**config.mk**
```make
export PLATFORM = ihp-sg13g2
export DESIGN_NAME = global_burst_sequencer
export DESIGN_NICKNAME = d
export VERILOG_FILES = /design/src/rtl/ara_pkg.sv /design/src/rtl/global_burst_calc.sv /design/src/rtl/global_burst_sequencer.sv
export SDC_FILE = /design/constraint.sdc
export NUM_CORES = 1
export LEC_CHECK = 0
export BUFFER_PORTS_ARGS = -buffer_cell sg13g2_buf_2
export CELL_PAD_IN_SITES_DETAIL_PLACEMENT = 0
export CELL_PAD_IN_SITES_GLOBAL_PLACEMENT = 1
export CORE_UTILIZATION = 49
export DETAILED_ROUTE_END_ITERATION = 8
export GPL_TIMING_DRIVEN = 0
export PLACE_DENSITY_LB_ADDON = 0.1
export SETUP_SLACK_MARGIN = 0.15
export SKIP_CTS_REPAIR_TIMING = 1
export SLEW_MARGIN = 40
export SYNTH_ARGS = -nofsm -noshare
export SYNTH_HDL_FRONTEND = slang
export SYNTH_SLANG_ARGS = --single-unit
```
**constraint.sdc**
```tcl
create_clock -name clk_i -period 8.9 [get_ports clk_i]
set_clock_uncertainty 0.05 [all_clocks]
set_input_delay 1.78 -clock clk_i [delete_from_list [all_inputs] [get_ports clk_i]]
set_output_delay 1.78 -clock clk_i [all_outputs]
set_load 0.1 [all_outputs]
```
**src/rtl/ara_pkg.sv**
```systemverilog
// Shared types and constants for the global load/store AXI path.
// Imported by the burst sequencer and its burst-length calculator.
package ara_pkg;

  localparam int unsigned PageBytes = 4096;

  typedef logic [7:0] axi_len_t;

  typedef enum logic [1:0] {
    EW8  = 2'd0,
    EW16 = 2'd1,
    EW32 = 2'd2,
    EW64 = 2'd3
  } vew_e;

  typedef enum logic [1:0] {
    S_IDLE,
    S_ISSUE,
    S_DRAIN_ZERO
  } gbs_state_e;

endpackage

```
**src/rtl/global_burst_calc.sv**
```systemverilog
// Combinational length of the next INCR burst starting at cur_i.
// Limited by MaxAxiBurst, the last beat endb_i and the 4 KiB page.
module global_burst_calc
  import ara_pkg::*;
#(
  parameter int unsigned AxiAddrWidth = 64,
  parameter int unsigned AxiDataWidth = 128,
  parameter int unsigned MaxAxiBurst  = 16
) (
  input  logic [AxiAddrWidth-1:0] cur_i,
  input  logic [AxiAddrWidth-1:0] endb_i,
  output logic [AxiAddrWidth-1:0] beats_o,
  output logic                    last_o
);

  localparam int unsigned Size =
    $clog2(AxiDataWidth / 8);

  logic [AxiAddrWidth-1:0] w_end;
  logic [AxiAddrWidth-1:0] w_page;
  logic [AxiAddrWidth-1:0] w_max;
  logic [12:0]             w_room;

  assign w_end  = ((endb_i - cur_i) >> Size)
                + AxiAddrWidth'(1);
  assign w_room = 13'(PageBytes)
                - {1'b0, cur_i[11:0]};
  assign w_page = AxiAddrWidth'(w_room >> Size);
  assign w_max  = AxiAddrWidth'(MaxAxiBurst);

  always_comb begin
    beats_o = w_max;
    if (w_end < beats_o) beats_o = w_end;
    if (w_page < beats_o) beats_o = w_page;
  end

  assign last_o = (beats_o == w_end);

endmodule

```
**src/rtl/global_burst_sequencer.sv**
```systemverilog
// Splits one vector memory request into bus-aligned AXI INCR bursts,
// throttled by a count of bursts issued but not yet completed.
module global_burst_sequencer
  import ara_pkg::*;
#(
  parameter int unsigned AxiAddrWidth   = 64,
  parameter int unsigned AxiDataWidth   = 128,
  parameter int unsigned VlWidth        = 16,
  parameter int unsigned MaxAxiBurst    = 16,
  parameter int unsigned MaxOutstanding = 8
) (
  input  logic                    clk_i,
  input  logic                    rst_ni,
  input  logic                    req_valid_i,
  output logic                    req_ready_o,
  input  logic [AxiAddrWidth-1:0] req_addr_i,
  input  logic [VlWidth-1:0]      req_vl_i,
  input  logic [1:0]              req_vsew_i,
  output logic                    ax_valid_o,
  input  logic                    ax_ready_i,
  output logic [AxiAddrWidth-1:0] ax_addr_o,
  output logic [7:0]              ax_len_o,
  output logic                    ax_last_o,
  input  logic                    burst_done_i,
  output logic                    req_done_o,
  output logic [$clog2(MaxOutstanding+1)-1:0]
                                  outstanding_o
);

  localparam int unsigned AW   = AxiAddrWidth;
  localparam int unsigned CntW = $clog2(MaxOutstanding + 1);
  localparam int unsigned BeatBytes = AxiDataWidth / 8;
  localparam int unsigned Size = $clog2(BeatBytes);
  localparam logic [AW-1:0] AlignMask = ~AW'(BeatBytes - 1);

  gbs_state_e r_state, w_state_nxt;

  logic [AW-1:0]   r_cur, r_endb, r_ax_addr;
  axi_len_t        r_ax_len;
  logic            r_ax_last, r_ax_valid, r_more;
  logic [CntW-1:0] r_cnt, w_cnt_nxt;

  logic [AW-1:0] w_bytes, w_cur0, w_endb0;
  logic [AW-1:0] w_calc_cur, w_calc_endb, w_beats;
  logic          w_last, w_idle, w_start, w_hs;
  logic          w_done_eff, w_room, w_load, w_req_done;

  assign w_idle  = (r_state == S_IDLE);
  assign w_start = w_idle & req_valid_i & (|req_vl_i);
  assign w_bytes = AW'(req_vl_i) << req_vsew_i;
  assign w_cur0  = req_addr_i & AlignMask;
  assign w_endb0 = (req_addr_i + w_bytes - AW'(1))
                 & AlignMask;

  // Compute the first burst straight from the request so the
  // first ax_valid_o appears the cycle after acceptance.
  assign w_calc_cur  = w_idle ? w_cur0 : r_cur;
  assign w_calc_endb = w_idle ? w_endb0 : r_endb;

  global_burst_calc #(
    .AxiAddrWidth (AxiAddrWidth),
    .AxiDataWidth (AxiDataWidth),
    .MaxAxiBurst  (MaxAxiBurst)
  ) i_calc (
    .cur_i   (w_calc_cur),
    .endb_i  (w_calc_endb),
    .beats_o (w_beats),
    .last_o  (w_last)
  );

  assign w_hs       = r_ax_valid & ax_ready_i;
  assign w_done_eff = burst_done_i & (r_cnt != '0);

  always_comb begin
    w_cnt_nxt = r_cnt;
    if (w_hs & ~w_done_eff)
      w_cnt_nxt = r_cnt + CntW'(1);
    else if (~w_hs & w_done_eff)
      w_cnt_nxt = r_cnt - CntW'(1);
  end

  assign w_room = w_cnt_nxt < CntW'(MaxOutstanding);
  assign w_load = w_room & (w_start
                | ((r_state == S_ISSUE) & r_more
                   & (~r_ax_valid | w_hs)));

  always_comb begin
    w_state_nxt = r_state;
    w_req_done  = 1'b0;
    unique case (r_state)
      S_IDLE: begin
        if (req_valid_i)
          w_state_nxt = (|req_vl_i) ? S_ISSUE
                                    : S_DRAIN_ZERO;
      end
      S_ISSUE: begin
        if (w_hs & r_ax_last) begin
          w_req_done  = 1'b1;
          w_state_nxt = S_IDLE;
        end
      end
      S_DRAIN_ZERO: begin
        w_req_done  = 1'b1;
        w_state_nxt = S_IDLE;
      end
      default: w_state_nxt = S_IDLE;
    endcase
  end

  always_ff @(posedge clk_i or negedge rst_ni) begin
    if (!rst_ni) begin
      r_state <= S_IDLE;
      r_cnt   <= '0;
    end else begin
      r_state <= w_state_nxt;
      r_cnt   <= w_cnt_nxt;
    end
  end

  // r_cur always points at the next burst still to be loaded.
  always_ff @(posedge clk_i or negedge rst_ni) begin
    if (!rst_ni) begin
      r_cur      <= '0;
      r_endb     <= '0;
      r_more     <= 1'b0;
      r_ax_addr  <= '0;
      r_ax_len   <= '0;
      r_ax_last  <= 1'b0;
      r_ax_valid <= 1'b0;
    end else if (w_load) begin
      r_ax_addr  <= w_calc_cur;
      r_ax_len   <= axi_len_t'(w_beats - AW'(1));
      r_ax_last  <= w_last;
      r_ax_valid <= 1'b1;
      r_cur      <= w_calc_cur + (w_beats << Size);
      r_endb     <= w_calc_endb;
      r_more     <= ~w_last;
    end else begin
      if (w_hs) r_ax_valid <= 1'b0;
      if (w_start) begin
        r_cur  <= w_cur0;
        r_endb <= w_endb0;
        r_more <= 1'b1;
      end
    end
  end

  assign req_ready_o   = w_idle;
  assign ax_valid_o    = r_ax_valid;
  assign ax_addr_o     = r_ax_addr;
  assign ax_len_o      = r_ax_len;
  assign ax_last_o     = r_ax_last;
  assign req_done_o    = w_req_done;
  assign outstanding_o = r_cnt;

  a_done_underflow: assert property (
    @(posedge clk_i) disable iff (!rst_ni)
    !(burst_done_i && (r_cnt == '0))
  );

endmodule

```
==> metrics.cfg, run 1 <==
[run_status]
outcome=finished clean

[worst_setup_path]
cp_slowest_cell=nor4_2
crit_required_ns=8.98
cp-end-kind=flop
cp-start-kind=input pin
crit_top_cell=buf_8
cp_data_arrival_time_ns=8.67
reg2reg_depth=54
worst-setup-path-type=input pin to flop
cp_max_fo=8
max_stage_delay_ns=0.35

[finish]
nFillCells=6421
drive_above_1_share_pct=12.22
area_delta_synth_final_pct=12.53
final_common_cell=buf_1
layout.nets=5011
layoutNonFillerInstCount=4925
antennaDiodeCount=0
final_cell_mix=buf_1, nand2_1, o21ai_1
fin_area_sq_um=58450

[power]
p_comb_share_pct=43.5
p_sw_share_pct=38.88
p_seq_share_pct=35.2
irDropWorstVdd_uv=2266
clockPowerShare_pct=21.3
leakagePower_nw=3119
switchingPower_mw=1.612
power_density_nw_per_um2=70.93
p_int_mw=2.531

[routing]
routed_wl_mm=193.1
wire_per_inst_microns=39.20
wl_metal4_mm=19.69
wl_metal3_mm=90.12
first_pass_iters=5
dr_total_vias=35480
drtIter0Drc=3767
drc=0
wl_metal2_mm=80.77
ant_nets=0
via_per_inst=7.204

[grt]
grt_max_degree=9
grt_pass1_vias=32490
grt_pass1_wl_mm=266.2
overflow=0
antenna_found_initial=1
grt_usage_pct=18.47

[run]
max-cap-violations=0

[clocking]
clock_sinks=206
cts_max_level=2
clk_latency_ns=0.28
cts_tree=done
cts-root-buf=buf_16
cts.clk_slew.worst_paths_ns=0.02
clk_path_buf_depth=3
numCtsBuffers=31

[sta]
grt_setup_unrepaired=no
drv_slew=0
slew_headroom_pct=74.80
min_period_ns=8.585
hold_violations=0
worstMarginPinSlew_ns=0.6319
fin_crit_sh_pct=96.46
finalSetupViolations=0
max_freq_mhz=116.5
drv_fanout=0

[placement]
gp_congestion=0.6016
place_area_sq_um=54570
dp.cells=4742
dp_hpwl_mm=160.1
portBuffers=94

[floorplan]
rows=85
start_util_pct=49.74
die_h_microns=360.6
die_x_microns=360.6
core_area_sq_um=104400
io_pins=167
nWellTaps=0
dieArea_sq_um=130000

[hold_path]
hold_path_depth=1
hold_path.class=flop to flop

[synthesis]
ys_seq_elements=206
ys_warn_count=1
seq_area_frac_synth_pct=19.43
yosysUniqueCellTypes=43
synthCells=4403
syn_avg_cell_area_sq_um=11.80
syn-cell-area_sq_um=51940
syn_nets=4490

## worst paths after layout
kind | from | end | slack, ns
worst max-delay path | req_vsew_i[1] | r_cur[61]$_DFFE_PN0P_ | 0.31
worst min-delay path | r_endb[0]$_DFFE_PN0P_ | r_endb[0]$_DFFE_PN0P_ | 0.22
worst max register to register | r_state[1]$_DFFE_PN0P_ | r_cur[61]$_DFFE_PN0P_ | 0.43
worst min register to register | r_endb[0]$_DFFE_PN0P_ | r_endb[0]$_DFFE_PN0P_ | 0.22
max in group asynchronous | rst_ni | ax_addr_o[44]$_DFFE_PN0P_ | 5.74
min in group asynchronous | rst_ni | r_cur[40]$_DFFE_PN0P_ | 2.02
## Yosys cell counts (all sizes together)
master	n	area [sq um]
nand3b	37	469.9
o21ai	414	3756
and2	139	1265
nor3	188	1822
a21o	130	1658
nand4	69	751.2
buf	645	6174
or4	27	391.9
xnor2	158	2293
mux2	125	2268
nor2	379	2780
nor4	88	1143
a221oi	122	1771
or3	55	698.5
dfrbpq	206	10090
nor2b	83	760.2
and4	34	493.5
and3	56	711.2
nand3	157	1424
nand2b	95	867.3
mux4	14	533.4
a22oi	70	759.4
nand2	454	3324
a21oi	354	3299
xor2	55	798.3
or2	74	671.3
inv	175	959.8
## routing by layer
metal   GRT usage, %  share of wire, %
Metal2         40.56                42
Metal5        0.5837               1.3
Metal3         31.52                47
Metal4         2.071                10
## flip-flops by register name, indices dropped and copies added, names as in the netlist
register,count
ax_addr_o,64
r_cur,64
r_endb,64
ax_len_o,5
outstanding_o,4
r_state,2
ax_last_o,1
ax_valid_o,1
r_more,1
## stage by stage
stage | setup TNS (ns) | total power [mW] | util [%] | worst slack (ns) | hold slack (ns)
floorplan | 0 | 2.643 | - | 1.463 | 0.2022
global placement | -0.1780 | 3.101 | 50.56 | -0.07373 | 0.2109
detailed placement | -264.95 | 3.151 | 52.26 | -2.600 | 0.2143
CTS | -270.78 | 4.017 | 53.70 | -2.635 | 0.2211
global route | 0 | 4.276 | 55.98 | 0.06959 | 0.2315
finish | 0 | 4.146 | 55.98 | 0.3146 | 0.2183
## worst max-delay path: cells and delay by family
kind	cells	cell delay, ns
buf+inv	23	2.31
xor+xnor	2	0.31
simple gates	18	2.50
compound gates	11	1.50
mux	2	0.28
## cells by family (layout without fill, tap and decap cells)
group                  after synthesis  in the layout  share of synthesized area [%]
AO/OA/AOI/OAI                     1090           1090                          21.65
XOR/XNOR                           213            213                          5.953
AND/OR/NAND/NOR                   1935           1935                          33.84
flip-flops                         206            206                          19.43
buffers and inverters              820           1342                          13.74
multiplexers                       139            139                          5.394
## cell type report
class	count	area, sq um	area share, %
buffer	645	6359	10.88
clock buffer	33	1497	2.561
multi-input combinational	3377	35040	59.94
sequential	206	10090	17.27
timing repair buffer	488	4492	7.686
clock inverter	1	7.258	0.01242
inverter	175	963.4	1.648
## power groups by stage
stage          logic (mW)  registers [mW]  clock network (mW)
5_1_grt              1.90            1.47               0.905
2_1_floorplan       0.912            1.73                   0
6_report             1.80            1.46               0.883
3_3_place_gp         1.62            1.48                   0
3_5_place_dp         1.68            1.47                   0
4_1_cts              1.69            1.46               0.869
No activity file was read; power rests on OpenSTA's default activity.
==> run 2: changes to the inputs <==
Settings changed: MAX_ROUTING_LAYER from default to Metal4, SYNTH_HIERARCHICAL from default to 1.
==> run 2 against run 1 <==
Effect of this change: the flow now finishes with violations (setup timing); synthesized cell count down 18%; non-clock buffer count is 217 lower; sequential power up 40%; clock power increased by 0.7%; flip-flop and latch count is 3 higher; sequential share of layout area rose by 2.5 points; combinational power grew to 4.1 times the previous value; worst hold slack improved by 0.0023 ns; die area decreased by 12%; design area fell by 11%.
==> metrics.cfg, run 2 <==
[power]
leakagePower_nw=2745
p_sw_share_pct=49.18
p_comb_share_pct=71.4
power_density_nw_per_um2=198.0
p_seq_share_pct=20.0
irDropWorstVdd_uv=5239
switchingPower_mw=5.057
finalPower_mw=10.28
clockPowerShare_pct=8.6
p_int_mw=5.222

[floorplan]
nWellTaps=0
io_pins=167
dieArea_sq_um=115000
die_h_microns=339.2
die_x_microns=339.2
core_area_sq_um=91880
start_util_pct=49.33
rows=80

[clocking]
cts_tree=done
clk_latency_ns=0.28
numCtsBuffers=32
clk_path_buf_depth=3
cts_max_level=2
cts.clk_slew.worst_paths_ns=0.03
clock_sinks=209
cts-root-buf=buf_16

[routing]
wl_metal4_mm=8.844
wl_metal3_mm=65.94
via_per_inst=6.678
drc=0
first_pass_iters=5
routed_wl_mm=136.6
wl_metal2_mm=61.84
ant_nets=0
dr_total_vias=28050
drtIter0Drc=1852
wire_per_inst_microns=32.52

[worst_setup_path]
path_buf_inv=16
path_delay_family=compound AO/OA/AOI/OAI gates
worst-setup-path-type=input pin to flop
crit_top_cell=o21ai_1
cp-start-kind=input pin
max_stage_delay_ns=0.37
cp-end-kind=flop
cp_data_arrival_time_ns=9.58
cp_max_fo=8
cp_slowest_cell=a221oi_1
crit_required_ns=8.99

[finish]
area_delta_synth_final_pct=14.53
fin_area_sq_um=51920
layout.nets=4287
final_cell_mix=buf_1, o21ai_1, nand2_1
layoutNonFillerInstCount=4201
drive_above_1_share_pct=9.355
final_common_cell=buf_1
antennaDiodeCount=0

[sta]
drv_slew=0
worstMarginPinSlew_ns=0.4796
slew_headroom_pct=80.87
finalSetupViolations=25
hold_violations=0
fin_ws_ns=-0.5887
max_freq_mhz=105.4
drv_fanout=0
grt_setup_unrepaired=yes
min_period_ns=9.489
fin_crit_sh_pct=106.6

[run_status]
violations=setup timing
outcome=finished, violations left

[placement]
gp_congestion=0.6574
dp_hpwl_mm=112.4
dp.cells=3954
portBuffers=97
pre_cts_ws_ns=-2.897
place_area_sq_um=47900

[grt]
grt_pass1_vias=26530
grt_pass1_wl_mm=194.9
grt_usage_pct=20.13
grt_max_degree=9
antenna_found_initial=0
overflow=0

[synthesis]
syn_avg_cell_area_sq_um=12.51
ys_warn_count=4
syn-cell-area_sq_um=45330
synthCells=3624

[hold_path]
hold_path.class=flop to flop

[run]
max-cap-violations=0

run 2: routing by layer:
layer | global-route usage (%) | part of all wire, % | vias up
Metal5 | - | 0 | -
Metal4 | 1.065 | 6.5 | 0
Metal3 | 25.62 | 48 | 1150
Metal2 | 32.27 | 45 | 13330
Metal1 | - | - | 13580
run 2: worst paths after layout:
path | startpoint | endpoint | slack, ns | cells past startpoint
worst max-delay path | req_vsew_i[1] | r_cur[62]$_DFFE_PN0P_ | -0.59 | 56
worst min-delay path | r_cur[2]$_DFFE_PN0P_ | r_cur[2]$_DFFE_PN0P_ | 0.22 | 1
worst max register to register | r_state[1]$_DFFE_PN0P_ | r_cur[62]$_DFFE_PN0P_ | -0.34 | 56
worst min register to register | r_cur[2]$_DFFE_PN0P_ | r_cur[2]$_DFFE_PN0P_ | 0.22 | 1
max in group asynchronous | rst_ni | ax_addr_o[4]$_DFFE_PN0P_ | 5.71 | 7
min in group asynchronous | rst_ni | r_cur[51]$_DFFE_PN0P_ | 2.14 | 3
run 2: layout make-up:
cell class | count | area [sq um]
fillers | 5411 | 39960
multi-input cells | 2824 | 30930
flip-flops and latches | 209 | 10240
repair buffers | 488 | 4142
plain buffers | 428 | 3772
clock buffers | 34 | 1542
inverters | 162 | 887.2
tie cells | 55 | 399.2
clock inverters | 1 | 5.443
run 2: per-stage QoR:
step | TNS (ns) | hold WS, ns | utilization, %
after floorplan | 0 | 0.2034 | -
after global placement | -67.11 | 0.2124 | 50.72
after detailed placement | -126.08 | 0.2132 | 52.13
after CTS | -105.46 | 0.2217 | 53.82
after global routing | -17.93 | 0.2297 | 56.50
final | -5.511 | 0.2206 | 56.50
run 2: power by group through the flow:
stage	Combinational (mW)	Sequential, mW	Clock, mW
final	7.34	2.05	0.889
after global routing	7.92	2.08	0.918
after CTS	6.76	2.05	0.882
after detailed placement	6.73	2.06	0
after global placement	6.47	2.06	0
after floorplan	4.44	2.56	0
